## src/rtl/imem_line_responder_pkg.sv

```systemverilog
// Shared types for the instruction-fetch line responder.
//   imem_resp_state_t : responder FSM states
//   IMEM_LINE_W       : line width in bits (32 bytes)
//   IMEM_OFFSET_W     : byte-offset bits inside one line
//   imem_line_t       : one full instruction line
//   line_word()       : selects 32-bit word idx from a line
package rv32i_types;

  typedef enum logic [1:0] {IDLE, REQ, FILL, RESP} imem_resp_state_t;

  localparam int unsigned IMEM_LINE_W   = 256;
  localparam int unsigned IMEM_OFFSET_W = 5;

  typedef logic [IMEM_LINE_W-1:0] imem_line_t;

  function automatic logic [31:0] line_word(input imem_line_t line, input logic [2:0] idx);
    return line[idx*32 +: 32];
  endfunction

endpackage

```

## src/rtl/imem_line_responder_fill.sv

```systemverilog
// Line assembly for the instruction line responder: beat counter plus line register.
//   clk, rst      : clock, synchronous active-high reset
//   clear_i       : restart assembly at beat 0 (burst accepted)
//   beat_valid_i  : accept beat_data_i into the slot selected by the counter
//   beat_data_i   : one burst beat
//   line_o        : assembled line (registered)
//   fill_done_o   : pulses with the beat that completes the line
module imem_line_fill
  import rv32i_types::*;
#(
  parameter int unsigned BMEM_DATA_W = 64,
  parameter int unsigned LINE_BEATS  = 4
) (
  input  logic                   clk,
  input  logic                   rst,
  input  logic                   clear_i,
  input  logic                   beat_valid_i,
  input  logic [BMEM_DATA_W-1:0] beat_data_i,
  output logic [IMEM_LINE_W-1:0] line_o,
  output logic                   fill_done_o
);

  localparam int unsigned CntW = (LINE_BEATS > 1) ? $clog2(LINE_BEATS) : 1;
  localparam logic [CntW-1:0] LastBeat = CntW'(LINE_BEATS - 1);

  logic [CntW-1:0] cnt_q, cnt_d;
  imem_line_t      line_q, line_d;

  always_comb begin
    cnt_d  = cnt_q;
    line_d = line_q;
    if (clear_i) begin
      cnt_d = '0;
    end else if (beat_valid_i) begin
      line_d[cnt_q*BMEM_DATA_W +: BMEM_DATA_W] = beat_data_i;
      // Hold on the last beat; only the next burst's clear rewinds the counter.
      if (cnt_q != LastBeat) begin
        cnt_d = cnt_q + 1'b1;
      end
    end
  end

  always_ff @(posedge clk) begin
    if (rst) begin
      cnt_q  <= '0;
      line_q <= '0;
    end else begin
      cnt_q  <= cnt_d;
      line_q <= line_d;
    end
  end

  assign line_o      = line_q;
  assign fill_done_o = beat_valid_i && !clear_i && (cnt_q == LastBeat);

endmodule

```

## src/rtl/imem_line_responder.sv

```systemverilog
// Instruction-fetch responder with a single-entry line buffer refilled from burst memory.
//   clk, rst                 : clock, synchronous active-high reset
//   imem_addr, imem_rmask    : fetch request (valid when rmask != 0), held until imem_resp
//   imem_rdata, imem_resp    : fetched word and its one-cycle response pulse
//   bmem_addr, bmem_read     : line-aligned burst request, held until bmem_ready
//   bmem_ready               : burst request accepted
//   bmem_raddr/rdata/rvalid  : returning beats, tagged with their line address
// Optional macro IMEM_PERF_CNT_EN adds saturating hit_count / miss_count outputs.
module imem_line_responder
  import rv32i_types::*;
#(
  parameter int unsigned BMEM_DATA_W = 64,
  parameter int unsigned LINE_BEATS  = 4
) (
  input  logic                   clk,
  input  logic                   rst,
  input  logic [31:0]            imem_addr,
  input  logic [3:0]             imem_rmask,
  output logic [31:0]            imem_rdata,
  output logic                   imem_resp,
  output logic [31:0]            bmem_addr,
  output logic                   bmem_read,
  input  logic                   bmem_ready,
  input  logic [31:0]            bmem_raddr,
  input  logic [BMEM_DATA_W-1:0] bmem_rdata,
  input  logic                   bmem_rvalid
`ifdef IMEM_PERF_CNT_EN
  ,
  output logic [31:0]            hit_count,
  output logic [31:0]            miss_count
`endif
);

  localparam int unsigned TagW = 32 - IMEM_OFFSET_W;

  imem_resp_state_t  state_q, state_d;
  logic              line_valid_q, line_valid_d;
  logic [TagW-1:0]   tag_q, tag_d;
  logic [2:0]        word_q, word_d;
  logic              resp_q, resp_d;
  logic [31:0]       rdata_q, rdata_d;
  logic              bmem_read_q, bmem_read_d;
  logic [31:0]       bmem_addr_q, bmem_addr_d;

  imem_line_t        line;
  imem_line_t        line_last;
  logic              req_valid, req_hit, fill_clear, beat_valid, fill_done;
  logic              unused_addr_lsb;

  assign unused_addr_lsb = ^imem_addr[1:0];

  assign req_valid  = |imem_rmask;
  assign req_hit    = line_valid_q && (tag_q == imem_addr[31:IMEM_OFFSET_W]);
  assign fill_clear = (state_q == REQ) && bmem_ready;
  // bmem_addr_q keeps the line base for the whole fill, so it doubles as the beat filter.
  assign beat_valid = (state_q == FILL) && bmem_rvalid && (bmem_raddr == bmem_addr_q);

  imem_line_fill #(
    .BMEM_DATA_W (BMEM_DATA_W),
    .LINE_BEATS  (LINE_BEATS)
  ) u_fill (
    .clk          (clk),
    .rst          (rst),
    .clear_i      (fill_clear),
    .beat_valid_i (beat_valid),
    .beat_data_i  (bmem_rdata),
    .line_o       (line),
    .fill_done_o  (fill_done)
  );

  // Line as it will look once the completing beat lands; lets RESP present the word
  // in the cycle right after the last beat.
  always_comb begin
    line_last = line;
    line_last[(LINE_BEATS-1)*BMEM_DATA_W +: BMEM_DATA_W] = bmem_rdata;
  end

  always_comb begin
    state_d      = state_q;
    line_valid_d = line_valid_q;
    tag_d        = tag_q;
    word_d       = word_q;
    resp_d       = 1'b0;
    rdata_d      = rdata_q;
    bmem_read_d  = bmem_read_q;
    bmem_addr_d  = bmem_addr_q;
    unique case (state_q)
      IDLE: begin
        if (req_valid) begin
          if (req_hit) begin
            resp_d  = 1'b1;
            rdata_d = line_word(line, imem_addr[IMEM_OFFSET_W-1:2]);
          end else begin
            word_d       = imem_addr[IMEM_OFFSET_W-1:2];
            bmem_addr_d  = {imem_addr[31:IMEM_OFFSET_W], {IMEM_OFFSET_W{1'b0}}};
            bmem_read_d  = 1'b1;
            // The refill overwrites the buffer in place, so the old line is gone.
            line_valid_d = 1'b0;
            state_d      = REQ;
          end
        end
      end
      REQ: begin
        if (bmem_ready) begin
          bmem_read_d = 1'b0;
          state_d     = FILL;
        end
      end
      FILL: begin
        if (fill_done) begin
          line_valid_d = 1'b1;
          tag_d        = bmem_addr_q[31:IMEM_OFFSET_W];
          resp_d       = 1'b1;
          rdata_d      = line_word(line_last, word_q);
          state_d      = RESP;
        end
      end
      RESP: begin
        state_d = IDLE;
      end
      default: state_d = IDLE;
    endcase
  end

  always_ff @(posedge clk) begin
    if (rst) begin
      state_q      <= IDLE;
      line_valid_q <= 1'b0;
      tag_q        <= '0;
      word_q       <= '0;
      resp_q       <= 1'b0;
      rdata_q      <= '0;
      bmem_read_q  <= 1'b0;
      bmem_addr_q  <= '0;
    end else begin
      state_q      <= state_d;
      line_valid_q <= line_valid_d;
      tag_q        <= tag_d;
      word_q       <= word_d;
      resp_q       <= resp_d;
      rdata_q      <= rdata_d;
      bmem_read_q  <= bmem_read_d;
      bmem_addr_q  <= bmem_addr_d;
    end
  end

  assign imem_resp  = resp_q;
  assign imem_rdata = rdata_q;
  assign bmem_read  = bmem_read_q;
  assign bmem_addr  = bmem_addr_q;

`ifdef IMEM_PERF_CNT_EN
  logic [31:0] hit_count_q, hit_count_d, miss_count_q, miss_count_d;

  always_comb begin
    hit_count_d  = hit_count_q;
    miss_count_d = miss_count_q;
    if ((state_q == IDLE) && req_valid) begin
      if (req_hit) begin
        if (hit_count_q != '1) hit_count_d = hit_count_q + 32'd1;
      end else begin
        if (miss_count_q != '1) miss_count_d = miss_count_q + 32'd1;
      end
    end
  end

  always_ff @(posedge clk) begin
    if (rst) begin
      hit_count_q  <= '0;
      miss_count_q <= '0;
    end else begin
      hit_count_q  <= hit_count_d;
      miss_count_q <= miss_count_d;
    end
  end

  assign hit_count  = hit_count_q;
  assign miss_count = miss_count_q;
`endif

endmodule

```

## config.mk

```make
export PLATFORM = ihp-sg13g2
export DESIGN_NAME = imem_line_responder
export DESIGN_NICKNAME = d
export VERILOG_FILES = /design/src/rtl/imem_line_responder_pkg.sv /design/src/rtl/imem_line_responder_fill.sv /design/src/rtl/imem_line_responder.sv
export SDC_FILE = /design/constraint.sdc
export NUM_CORES = 1
export LEC_CHECK = 0
export ABC_AREA = 1
export ABC_CLOCK_PERIOD_IN_PS = 1300
export CAP_MARGIN = 30
export CORE_MARGIN = 20
export CORE_UTILIZATION = 25
export CTS_CLUSTER_SIZE = 5
export DETAILED_ROUTE_END_ITERATION = 6
export DONT_BUFFER_PORTS = 1
export PLACE_DENSITY = 0.37
export RECOVER_POWER = 100
export SETUP_SLACK_MARGIN = 0.02
export SLEW_MARGIN = 20
export SYNTH_ARGS = -nofsm -noshare
export SYNTH_HDL_FRONTEND = slang
export SYNTH_SLANG_ARGS = --single-unit
```

## constraint.sdc

```tcl
create_clock -name clk -period 1.3 [get_ports clk]
set_input_delay 0.13 -clock clk [delete_from_list [all_inputs] [get_ports clk]]
set_output_delay 0.13 -clock clk [all_outputs]
set_load 0.02 [all_outputs]
```

* Yosys cells after proc, flatten, opt, wreduce, memory -nomap -nowiden
Cells that the tools add are included.
** Word-level totals
- Memory bits (writable) :: 0
- Input port bits :: 136
- Bits in registers :: 352
- Output and inout port bits :: 66
- Latch bits :: 0
- Bits in read-only memories :: 0
- Memories kept :: 0
** Operators by class
- Add/subtract/negate cells :: 2
- Reduce and logical (&&, ||, !) cells :: 20
- Div/mod/pow operators :: 0
- Multipliers :: 0
- Shifts and indexed selects :: 4
- $lt $le $gt $ge :: 0
- Bitwise gates (word level) :: 2
- Equality and inequality tests :: 12
- Mux-type cells :: 22
** Operators with widths (number)
- $shiftx A256 B9 Y32 :: 2
- $bwmux W256 :: 1
- $shift A64 B34 Y256 const A :: 1
- $shiftx A64 B34 Y256 :: 1
- $mux W32 :: 3
- $pmux W32 S2 :: 1
- $neg A8 Y34 :: 1
- $eq A32 B32 Y1 :: 1
- $eq A27 B27 Y1 :: 1
- $reduce_and A4 Y1 :: 4
- $ne A2 B2 Y1 const B :: 6
- $mux W1 :: 9
- $mux W2 :: 4
- $pmux W2 S4 :: 1
- $eq A2 B2 Y1 const B :: 3
- $logic_and A1 B1 Y1 :: 6
- $pmux W1 S2 :: 3
- $reduce_and A2 Y1 :: 3
- $reduce_bool A2 Y1 :: 2
- $reduce_or A4 Y1 :: 1
- $reduce_and A3 Y1 :: 1
- $add A2 B1 Y2 const B :: 1
- $eq A2 B1 Y1 const B :: 1
- $logic_not A2 Y1 :: 1
- 3 further kinds :: 4

* Logic depth before layout (Yosys ltp)
Gate-level depths: netlist of the first run.
- Word-level depth :: 7
- Mapped depth :: 15

* By module
A second synthesis of the first run with hierarchy kept.
** Second synthesis, totals
- Cells, all modules :: 3310
- Area, all modules :: 43833.6 um2
** Modules (own cells, without submodules)
- imem_line_fill :: area an instance 24452.7 um2, times used 1, seq. area each 12639.1 um2, cells each 1476
- imem_line_responder :: area an instance 19380.9 um2, times used 1, seq. area each 4604.9 um2, cells each 1834

* Worst setup path after synthesis of the first run
No wires, ideal clock.
- Path type :: register to register
- Start point :: register bmem_addr_q[11] (netlist: bmem_addr[11])
- End point :: register u_fill.line_q[79] (netlist: u_fill.line_o[79])
- Cell stages (with the launch flop) :: 13
- Slack :: -81 ps
- Arrival time :: 1259 ps
- Library setup time :: 122 ps
- Clock period less this slack :: 1381 ps
- Path buffers :: 3
- Data required time :: 1178 ps
- Cells stage by stage :: dfrbpq_1 -> buf_8 -> xnor2_1 -> nand2_2 -> nor2_1 -> nand2_2 -> nor2_2 -> nand3_1 -> nor2_2 -> buf_16 -> buf_16 -> o21ai_1 -> a21oi_2
** Between the ends
- Longest elaborated chain between the ends :: 3
** Ends and longest elaborated chain
- start, declared :: RTL line imem_line_responder.sv:43 : logic [31:0] bmem_addr_q, bmem_addr_d;
- start signal, assigned :: RTL line imem_line_responder.sv:143 : bmem_addr_q <= bmem_addr_d;
- $eq A32 B32 Y1 :: RTL line imem_line_responder.sv:56 : assign beat_valid = (state_q == FILL) && bmem_rvalid && (bmem_raddr == bmem_addr_q);
- $logic_and A1 B1 Y1 :: RTL line imem_line_responder.sv:56
- $reduce_and A2 Y1 (no line)
- end signal, assigned :: RTL line imem_line_responder_fill.sv:49 : line_q <= line_d;
- end, declared :: RTL line imem_line_responder_fill.sv:27 : imem_line_t line_q, line_d;
Every way passes these cells.
A chain may end at the register's enable or synchronous reset.

* Worst setup path after layout of the first run
- Start point :: register bmem_addr_q[7] (netlist: bmem_addr[7])
- End point :: register rdata_q[23] (netlist: imem_rdata[23])
** Between the ends
- Longest elaborated chain between the ends :: 6
** Ends and longest elaborated chain
- $eq A32 B32 Y1 :: RTL line imem_line_responder.sv:56
- $logic_and A1 B1 Y1 :: RTL line imem_line_responder.sv:56
- $logic_and A1 B1 Y1 (2 in series) :: RTL line imem_line_responder_fill.sv:54 : assign fill_done_o = beat_valid_i && !clear_i && (cnt_q == LastBeat);
- $ne A2 B2 Y1 (no line)
- $reduce_and A4 Y1 (no line)
- end signal, assigned :: RTL line imem_line_responder.sv:141 : rdata_q <= rdata_d;
- end, declared :: RTL line imem_line_responder.sv:41 : logic [31:0] rdata_q, rdata_d;
Every way passes these cells.

==> key figures, run 1 <==
Pwr
  • Peak VDD IR: 0.0198 V
  • P per Cell Area: 633 nW/um^2
  • P_leak: 6500 nW

GRT
  • First-pass GRT wire length: 173000 um
  • Initial antenna violation count: 0
  • Vias in the first global route: 21700
  • Total grt overflow: 0
  • GRT Util Overall: 0.0815
  • Largest net degree at the start of global routing: 131

Min path
  • Tightest Hold Check Type: in -> reg

STA
  • Final hold slack: -0.0101 ns
  • Skew final: 0.0290 ns
  • Slew headroom: 0.891
  • Pins Over Slew Limit: 0
  • Worst-margin pin slew: between 0.2 and 0.3 ns
  • Max-fanout violation count: 1
  • Final worst path period share: 1.30
  • Final setup violation count: 347
  • Hold Vio Cnt, Final: 1
  • Max Fclk: 0.592 GHz
  • Tmin final: approximately 1.7 ns
  • PnR worst setup slack: -0.389 ns
  • RSZ-0062 raised after global routing: yes

Logic synthesis
  • Largest family of logic cells by synthesized area: compound AO/OA/AOI/OAI gates
  • Synth Flop Type: dfrbpq_1
  • Synth Warn #: 1
  • Simple-Gate Fraction of Synth Area: 0.143
  • Seq cells post-synth: about 350
  • Synth Cell Area: 38700 um^2
  • Syn Inst Count: 2742
  • Xor/xnor share of the synthesized area: 0.00751
  • Avg Inst Size Synth: 14.1 um^2
  • Distinct cell type count after synthesis: 35
  • Compound-gate portion of the synthesized area: 0.270
  • Sequential cell area fraction in the yosys report: 0.446
  • Mux cell area share after synthesis: 0

Critical path
  • CP endpoint kind: flip-flop
  • CP Class: reg -> reg
  • Worst-path fanout max: 7
  • Crit-path cells: nor2_2 -> buf_1 -> nor2_2 -> nand3b_1 -> nor3_2 -> nand2_2 -> nor2_2 -> buf_1 -> nand3_1 -> buf_4 -> nand2_2 -> buf_8 -> buf_2 -> buf_8 -> nand2_2 -> nor2b_1
  • Worst stage delay on the critical path: 0.20 ns
  • Worst endpoint required time: about 1.5 ns
  • Kind of start point of the critical path: flip-flop
  • Arr. time, crit path: 1.92 ns
  • Buf/Inv on CP: 6
  • Crit path max-delay family: simple AND/OR/NAND/NOR gates
  • Cell at the slowest stage of the critical path: dfrbpq_2

Floorplan
  • Initial Util: 0.253
  • FP Rows: about 100
  • I/O pin count: 202
  • Die W: 433 um
  • Tapcell Cnt: 0
  • Core Region: 153000 um^2
  • Die height: 433 um
  • Die area: about 190000 um^2

Clocking
  • CTS buffer count: 88
  • Clk Latency, worst-skew pair: 0.35 ns
  • CTS tree: done
  • CTS Buffer Depth: 3
  • H-tree depth: 4
  • Clock Pin Slew Worst Setup and Hold Paths: 0.02 ns
  • Clock sinks: around 350
  • Root buf cell: buf_16

Drt
  • Detailed-route via count: about 21000
  • Final wirelength: 120000 um
  • Initial DRC Count: 960
  • First-pass iteration count of the detailed router: 5
  • Vias per Instance: 5.71
  • Post-DRT Antenna Nets: 0
  • Drc violations: 0
  • Drt wl/cell: approximately 33 um

Run status
  • Failing checks: negative hold slack, max-fanout violations, negative setup slack
  • Status: finished, violations left

Cells and area
  • Final nets: between 3000 and 4000
  • Design area: about 56000 um^2
  • Share of layout cells above drive strength 1: 0.178
  • Most frequent cells in the layout: 526 x a21oi_1, 457 x o21ai_1, 352 x tiehi
  • Commonest non-fill, non-tap cell in the layout: a21oi_1
  • Syn-to-layout area delta: 43.9%
  • # fillers: ~10000

Place
  • Dpl hpwl: 86600 um
  • # port buffers: 0
  • Worst slack, placed: -0.532 ns
  • Placed Area: around 45000 um^2
  • Final Wtd Congestion: 0.523

Flow run
  • Total of max-cap violations: 0
-- where the power goes --
| part | internal (mW) | total, mW | switching (mW) |
|---|---|---|---|
| clock network | 10.9 | 15.5 | 4.52 |
| registers | 14.9 | 15.0 | 0.102 |
| logic | 2.19 | 4.73 | 2.54 |
| total | 28.1 | 35.2 | 7.16 |
-- timing repair --
action / in CTS / in global routing
hold endpoints to repair: 289 / 2
setup buffers: 75 / 54
pin swaps: 73 / 59
hold buffers: 95 / 1
endpoints found under the setup margin: 351 / 351
resized for setup: 245 / 136
-- path summary, 6_finish.rpt --
check / slack, ns / from / cells after the start / end
worst max register to register: -0.39 / bmem_addr[7]$_SDFFE_PP0P_ / 16 / imem_rdata[23]$_SDFFE_PP0P_
worst min-delay path: -0.01 / imem_addr[2] / 2 / word_q[0]$_SDFFE_PP0P_
worst max-delay path: -0.39 / bmem_addr[7]$_SDFFE_PP0P_ / 16 / imem_rdata[23]$_SDFFE_PP0P_
worst min register to register: 0.30 / tag_q[2]$_SDFFE_PP0P_ / 2 / tag_q[2]$_SDFFE_PP0P_
-- flip-flops by register name, summed over array words and instances, names as in the netlist --
register       cells
bmem_read          1
u_fill.cnt_q       2
imem_rdata        32
u_fill.line_o    256
line_valid_q       1
imem_resp          1
state_q            2
word_q             3
bmem_addr         27
tag_q             27
-- Yosys cell counts (3+ instances only) --
library cell	count	area share
buf_2	50	0.012
dfrbpq_1	352	0.45
a22oi_1	5	0.0014
nand3b_1	31	0.010
nand2b_1	7	0.0016
nand4_1	5	0.0014
buf_4	25	0.0094
nand2_1	358	0.067
nand2_2	9	0.0025
buf_16	11	0.013
nor2_2	16	0.0045
nor3_1	5	0.0012
inv_1	330	0.046
a21oi_2	49	0.018
o21ai_1	457	0.11
nand3_1	143	0.034
nor2b_1	36	0.0084
inv_2	18	0.0034
buf_8	42	0.026
a21oi_1	560	0.13
inv_4	3	0.00084
a221oi_1	32	0.012
buf_1	115	0.022
nor2_1	51	0.0096
xnor2_1	19	0.0071
-- logic make-up after synthesis --
kind of cell	count (synthesis)
buffers and inverters	595
AO/OA/AOI/OAI	1103
AND/OR/NAND/NOR	670
flip-flops	352
XOR/XNOR	20
other	2
-- routing by layer --
| layer | up-vias | wire length, um | global-route usage |
|---|---|---|---|
| Metal2 | 9734 | 61400 | 0.189 |
| Metal4 | 0 | 1600 | 0.000576 |
| Metal1 | 11000 | - | - |
| Metal5 | - | 0 | 0 |
| Metal3 | 285 | 56700 | 0.141 |
-- final cells by class --
cell class,count,area (um^2),area share
antenna,2,10.9,0.000196
timing repair buffer,713,12600,0.226
multi-input combinational,1793,16700,0.300
sequential,352,17300,0.310
clock buffer,108,4500,0.0808
tie,357,2590,0.0466
inverter,352,2010,0.0361
-- per-stage QoR --
stage               utilization  cells  setup TNS, ns  hold slack [ns]  power, mW
floorplan                     -   3097          -1.18            0.246       17.2
global placement          0.295   3371        -108.70            0.196       19.1
detailed placement        0.295   3372        -114.05            0.197       19.1
CTS                       0.355   3637         -94.61           -0.109       35.4
global route              0.364   3675        -161.60           0.0126       36.5
finish                    0.364   3677         -87.88          -0.0101       35.2
Power figures use the tool's default switching activity.
==> run 2: changes to the inputs <==
- CAP_MARGIN: 30 -> 20
- SETUP_SLACK_MARGIN: 0.02 -> 0.15
==> key figures, run 2 (synthesis gave the netlist of run 1 again) <==
Pwr
  • Combinational Power Share: 0.130 (was 0.134)
  • Internal cell power: 28.0 mW (was 28.1 mW)
  • Peak VDD IR: 0.0130 V (was 0.0198 V)
  • Net Sw Power: 7.17 mW (was 7.16 mW)
  • Sw Ratio: 0.204 (was 0.203)
  • Total design power: 35.1 mW (was 35.2 mW)
  • P per Cell Area: 635 nW/um^2 (was 633 nW/um^2)
  • P_leak: 6500 nW (about the same)
  • Power share of the clock group: 0.442 (was 0.439)
  • Sequential share of power: 0.428 (was 0.427)

Cells and area
  • Final Core Density: 0.362 (was 0.364)
  • FF/Latch Area: 17300 um^2 (about the same)
  • Syn-to-layout area delta: 43.2% (was 43.9%)
  • Most frequent cells in the layout: 528 x a21oi_1, 457 x o21ai_1, 352 x tiehi (was 526 x a21oi_1, 457 x o21ai_1, 352 x tiehi)
  • Design area: 55400 um^2 (was 55600 um^2)
  • Share of layout cells above drive strength 1: 0.183 (was 0.178)
  • # fillers: 9958 (was 9917)
  • Number of flip-flops in the largest register: 256 (unchanged)
  • Area of the multi-input gates: 16700 um^2 (about the same)
  • Non-Filler Instances: 3647 (was 3677)
  • Final nets: 3757 (was 3793)
  • Commonest non-fill, non-tap cell in the layout: a21oi_1 (unchanged)

Clocking
  • Root buf cell: buf_16 (unchanged)
  • CTS tree: done (unchanged)
  • Clk Latency, worst-skew pair: 0.35 ns (about the same)
  • Clock Pin Slew Worst Setup and Hold Paths: 0.02 ns (about the same)
  • CTS buffer count: 88 (unchanged)
  • Clock sinks: 352 (unchanged)
  • H-tree depth: 4 (unchanged)
  • CTS Buffer Depth: 3 (unchanged)

Run status
  • Status: finished, violations left (unchanged)
  • Failing checks: max-fanout violations, negative setup slack (was negative hold slack, max-fanout violations, negative setup slack)

Critical path
  • Worst endpoint required time: 1.51 ns (was 1.53 ns)
  • Kind of start point of the critical path: flip-flop (unchanged)
  • Worst stage delay on the critical path: 0.18 ns (was 0.20 ns)
  • Buf/Inv on CP: 7 (was 6)
  • Worst-path fanout max: 8 (was 7)
  • Arr. time, crit path: 1.82 ns (was 1.92 ns)
  • Crit-path cells: inv_2 -> nor2_2 -> buf_8 -> nand2_2 -> nor3_2 -> nand2_2 -> nor2_2 -> nand4_1 -> buf_2 -> buf_16 -> buf_8 -> buf_16 -> buf_16 -> o21ai_1 -> a21oi_2 (was nor2_2 -> buf_1 -> nor2_2 -> nand3b_1 -> nor3_2 -> nand2_2 -> nor2_2 -> buf_1 -> nand3_1 -> buf_4 -> nand2_2 -> buf_8 -> buf_2 -> buf_8 -> nand2_2 -> nor2b_1)
  • Critical path's most frequent cell: buf_16
  • CP endpoint kind: flip-flop (unchanged)
  • Cell at the slowest stage of the critical path: dfrbpq_1 (was dfrbpq_2)
  • CP Class: reg -> reg (unchanged)
  • Crit path max-delay family: buffers and inverters (was simple AND/OR/NAND/NOR gates)

STA
  • PnR worst setup slack: -0.312 ns (was -0.389 ns)
  • Tmin final: 1.61 ns (was 1.69 ns)
  • Hold Vio Cnt, Final: 0 (was 1)
  • Final worst path period share: 1.24 (was 1.30)
  • RSZ-0062 raised after global routing: yes (unchanged)
  • Slew headroom: 0.899 (was 0.891)
  • Pins Over Slew Limit: 0 (unchanged)
  • Setup_tns: -81.77 ns (was -87.88 ns)
  • Worst-margin pin slew: 0.253 ns (was 0.274 ns)
  • Final setup violation count: 351 (was 347)
  • Final hold slack: 0.00230 ns (was -0.0101 ns)
  • Max Fclk: 0.620 GHz (was 0.592 GHz)
  • Skew final: 0.0175 ns (was 0.0290 ns)
  • Max-fanout violation count: 1 (unchanged)

Flow run
  • Total of max-cap violations: 0 (unchanged)

Drt
  • Detailed-route via count: 20900 (was 21000)
  • Drt wl/cell: 32.7 um (was 32.5 um)
  • Vias per Instance: 5.74 (was 5.71)
  • Initial DRC Count: 999 (was 960)
  • Post-DRT Antenna Nets: 0 (unchanged)
  • Drc violations: 0 (unchanged)
  • Final wirelength: 119000 um (was 120000 um)
  • First-pass iteration count of the detailed router: 7 (was 5)

Place
  • Final Wtd Congestion: 0.522 (was 0.523)
  • Placed Area: 45300 um^2 (was 45000 um^2)
  • Placed Cells: 3374 (was 3372)
  • Worst slack, placed: -0.623 ns (was -0.532 ns)
  • Dpl hpwl: 87700 um (was 86600 um)
  • # port buffers: 0 (unchanged)

Floorplan
  • I/O pin count: 202 (unchanged)
  • FP Rows: 103 (unchanged)
  • Die W: 433 um (unchanged)
  • Die area: 188000 um^2 (unchanged)
  • Core Region: 153000 um^2 (unchanged)
  • Initial Util: 0.253 (unchanged)
  • Tapcell Cnt: 0 (unchanged)
  • Die height: 433 um (unchanged)

GRT
  • Initial antenna violation count: 2 (was 0)
  • GRT Util Overall: 0.0811 (was 0.0815)
  • First-pass GRT wire length: 171000 um (was 173000 um)
  • Largest net degree at the start of global routing: 131 (unchanged)
  • Total grt overflow: 0 (unchanged)
  • Vias in the first global route: 21500 (was 21700)

Min path
  • Tightest Hold Check Type: in -> reg (unchanged)
run 2: final timing paths:
| path | startpoint | endpoint | slack (ns) | depth (start not counted) |
|---|---|---|---|---|
| setup reg to reg | state_q[1]$_SDFFE_PP0P_ | u_fill.line_o[158]$_SDFFE_PP0P_ | -0.31 | 15 |
| hold / removal | imem_addr[3] | word_q[1]$_SDFFE_PP0P_ | 0.002 | 2 |
| setup / recovery | state_q[1]$_SDFFE_PP0P_ | u_fill.line_o[158]$_SDFFE_PP0P_ | -0.31 | 15 |
| hold reg to reg | tag_q[2]$_SDFFE_PP0P_ | tag_q[2]$_SDFFE_PP0P_ | 0.29 | 2 |
run 2: what timing repair did:
item                                   4_1_cts  5_1_grt
setup endpoints to repair                  352      352
setup buffers                               30       33
pin swaps                                   54       58
gates cloned                                 0        0
endpoints found under the hold margin      288        1
resized for setup                          192      144
hold buffers                                93        1
run 2: per-layer routing:
| layer | vias to the layer above | wire [um] | track usage |
|---|---|---|---|
| Metal1 | 10900 | - | - |
| Metal2 | 9658 | 57600 | 0.178 |
| Metal3 | 346 | 59200 | 0.148 |
| Metal4 | 2 | 2230 | 0.000909 |
| Metal5 | - | 7 | 0 |
run 2: cell type report:
cell class	instances	share of cell area
Antenna cell	5	0.000491
Clock buffer	111	0.0816
Inverter	352	0.0362
Multi-Input combinational cell	1793	0.302
Sequential cell	352	0.312
Tie cell	357	0.0468
Timing Repair Buffer	677	0.221
run 2: worst reg2reg max path: stages, from the launching register on:
cell	delay, ns
dfrbpq_1	0.18
inv_2	0.04
nor2_2	0.09
buf_8	0.10
nand2_2	0.04
nor3_2	0.08
nand2_2	0.06
nor2_2	0.15
nand4_1	0.12
buf_2	0.15
buf_16	0.10
buf_8	0.08
buf_16	0.07
buf_16	0.07
o21ai_1	0.10
a21oi_2	0.05
run 2: power groups by stage:
stage / registers [mW] / logic [mW] / clock network (mW)
floorplan: 15.2 / 1.95 / 0
global placement: 15.2 / 3.90 / 0
detailed placement: 15.2 / 3.90 / 0
CTS: 15.1 / 4.39 / 15.7
global route: 15.1 / 4.98 / 16.3
finish: 15.0 / 4.55 / 15.5
==> run 3: changes to the inputs <==
- CTS_BUF_LIST: default -> sg13g2_buf_16
==> key figures, run 3 (synthesis gave the netlist of run 1 again) <==
Clocking
  • Root buf cell: buf_16 (unchanged)
  • Clk Latency, worst-skew pair: 0.34 ns (was 0.35 ns)
  • CTS Buffer Depth: 3 (unchanged)
  • Clock Pin Slew Worst Setup and Hold Paths: 0.02 ns (about the same)
  • Clock sinks: 352 (unchanged)
  • CTS tree: done (unchanged)
  • H-tree depth: 4 (unchanged)
  • CTS buffer count: 88 (unchanged)

Pwr
  • Net Sw Power: 7.19 mW (was 7.17 mW)
  • Total design power: 35.0 mW (was 35.1 mW)
  • P_leak: 6510 nW (was 6500 nW)
  • P per Cell Area: 633 nW/um^2 (was 635 nW/um^2)
  • Sequential share of power: 0.430 (was 0.428)
  • Combinational Power Share: 0.130 (about the same)
  • Peak VDD IR: 0.0128 V (was 0.0130 V)
  • Power share of the clock group: 0.440 (was 0.442)
  • Sw Ratio: 0.205 (was 0.204)
  • Internal cell power: 27.8 mW (was 28.0 mW)

GRT
  • Vias in the first global route: 21400 (was 21500)
  • Initial antenna violation count: 2 (unchanged)
  • Largest net degree at the start of global routing: 131 (unchanged)
  • First-pass GRT wire length: 171000 um (about the same)
  • Total grt overflow: 0 (unchanged)
  • GRT Util Overall: 0.0811 (about the same)

Cells and area
  • # fillers: 9955 (was 9958)
  • Final nets: 3757 (unchanged)
  • Syn-to-layout area delta: 43.1% (was 43.2%)
  • Commonest non-fill, non-tap cell in the layout: a21oi_1 (unchanged)
  • Final Core Density: 0.362 (about the same)
  • Most frequent cells in the layout: 528 x a21oi_1, 457 x o21ai_1, 352 x tiehi (unchanged)
  • Number of flip-flops in the largest register: 256 (unchanged)
  • Share of layout cells above drive strength 1: 0.185 (was 0.183)

Critical path
  • CP endpoint kind: flip-flop (unchanged)
  • Worst-path fanout max: 8 (unchanged)
  • Arr. time, crit path: 1.83 ns (was 1.82 ns)
  • Kind of start point of the critical path: flip-flop (unchanged)
  • CP Class: reg -> reg (unchanged)
  • Worst endpoint required time: 1.51 ns (about the same)

STA
  • Setup_tns: -80.00 ns (was -81.77 ns)
  • Max-fanout violation count: 1 (unchanged)
  • Slew headroom: 0.893 (was 0.899)
  • Tmin final: 1.61 ns (about the same)
  • Final hold slack: 0.00133 ns (was 0.00230 ns)
  • Pins Over Slew Limit: 0 (unchanged)
  • Final worst path period share: 1.24 (about the same)
  • PnR worst setup slack: -0.313 ns (was -0.312 ns)
  • Hold Vio Cnt, Final: 0 (unchanged)
  • Worst-margin pin slew: 0.269 ns (was 0.253 ns)
  • RSZ-0062 raised after global routing: yes (unchanged)
  • Skew final: 0.0155 ns (was 0.0175 ns)
  • Max Fclk: 0.620 GHz (about the same)
  • Final setup violation count: 350 (was 351)

Drt
  • Drc violations: 0 (unchanged)
  • First-pass iteration count of the detailed router: 7 (unchanged)
  • Vias per Instance: 5.73 (was 5.74)
  • Post-DRT Antenna Nets: 0 (unchanged)
  • Detailed-route via count: 20900 (about the same)
  • Initial DRC Count: 956 (was 999)
  • Final wirelength: 119000 um (about the same)
  • Drt wl/cell: 32.7 um (about the same)

Floorplan
  • Tapcell Cnt: 0 (unchanged)
  • Die area: 188000 um^2 (unchanged)
  • Core Region: 153000 um^2 (unchanged)
  • Initial Util: 0.253 (unchanged)
  • FP Rows: 103 (unchanged)
  • Die W: 433 um (unchanged)
  • I/O pin count: 202 (unchanged)
  • Die height: 433 um (unchanged)

Run status
  • Failing checks: max-fanout violations, negative setup slack (unchanged)
  • Status: finished, violations left (unchanged)

Flow run
  • Total of max-cap violations: 0 (unchanged)

Place
  • Dpl hpwl: 87700 um (unchanged)
  • Worst slack, placed: -0.623 ns (unchanged)
  • Final Wtd Congestion: 0.522 (unchanged)
  • # port buffers: 0 (unchanged)

Min path
  • Tightest Hold Check Type: in -> reg (unchanged)
[run 3: changes by cell type in the layout (fill, tap and decap cells not counted), moves of 2 or more]
cell / delta
inv_4: +2
inv_1: +11
buf_2: -2
buf_1: -12
antennanp: -3
[run 3: area by class of cell]
cell class                      count  area [um^2]  share of cell area
Clock inverter                     14         81.6             0.00148
Multi-Input combinational cell   1793        16700               0.303
Antenna cell                        2         10.9            0.000197
Tie cell                          357         2590              0.0468
Timing Repair Buffer              677        12200               0.221
Sequential cell                   352        17300               0.312
Clock buffer                       97         4400              0.0795
Inverter                          352         2010              0.0364
[run 3: critical path: stages, from the launching register on]
cell and delay, ns:
dfrbpq_2 0.21, inv_4 0.03, nor2_2 0.03, buf_1 0.07, nor2_2 0.07, nand2_2 0.06
nor2_2 0.07, nand2_2 0.06, nor2_2 0.15, nand4_1 0.12, buf_2 0.15, buf_16 0.10
buf_8 0.08, buf_16 0.07, buf_16 0.07, o21ai_1 0.11, a21oi_2 0.05
[run 3: path summary, 6_finish.rpt]
check	start	endpoint	slack (ns)	cells after the start
setup / recovery	bmem_addr[9]$_SDFFE_PP0P_	u_fill.line_o[158]$_SDFFE_PP0P_	-0.31	16
hold / removal	imem_addr[3]	word_q[1]$_SDFFE_PP0P_	0.001	2
setup reg to reg	bmem_addr[9]$_SDFFE_PP0P_	u_fill.line_o[158]$_SDFFE_PP0P_	-0.31	16
hold reg to reg	tag_q[2]$_SDFFE_PP0P_	tag_q[2]$_SDFFE_PP0P_	0.29	2
[run 3: repair_timing]
item,CTS,global route
setup buffers,28,35
resized for setup,186,155
hold buffers,93,1
hold endpoints to repair,288,1
endpoints found under the setup margin,352,352
pin swaps,52,64
[run 3: through the flow]
step	area, um^2	instances
after floorplan	42000	3097
after global placement	45300	3373
after detailed placement	45300	3374
after CTS	53400	3606
after global routing	55300	3644
final	55300	3644
[run 3: routing by layer]
metal | global-route usage | share of wire | routed length [um]
Metal2 | 0.178 | 0.48 | 57500
Metal4 | 0.000909 | 0.020 | 2330
Metal3 | 0.148 | 0.50 | 59300
Metal5 | 0 | 0 | 0
[run 3: power groups by stage]
stage / Clock [mW] / Combinational [mW] / Sequential (mW)
2_1_floorplan: 0 / 1.95 / 15.2
3_3_place_gp: 0 / 3.90 / 15.2
3_5_place_dp: 0 / 3.90 / 15.2
4_1_cts: 15.6 / 4.35 / 15.1
5_1_grt: 16.1 / 4.98 / 15.1
6_report: 15.4 / 4.55 / 15.1
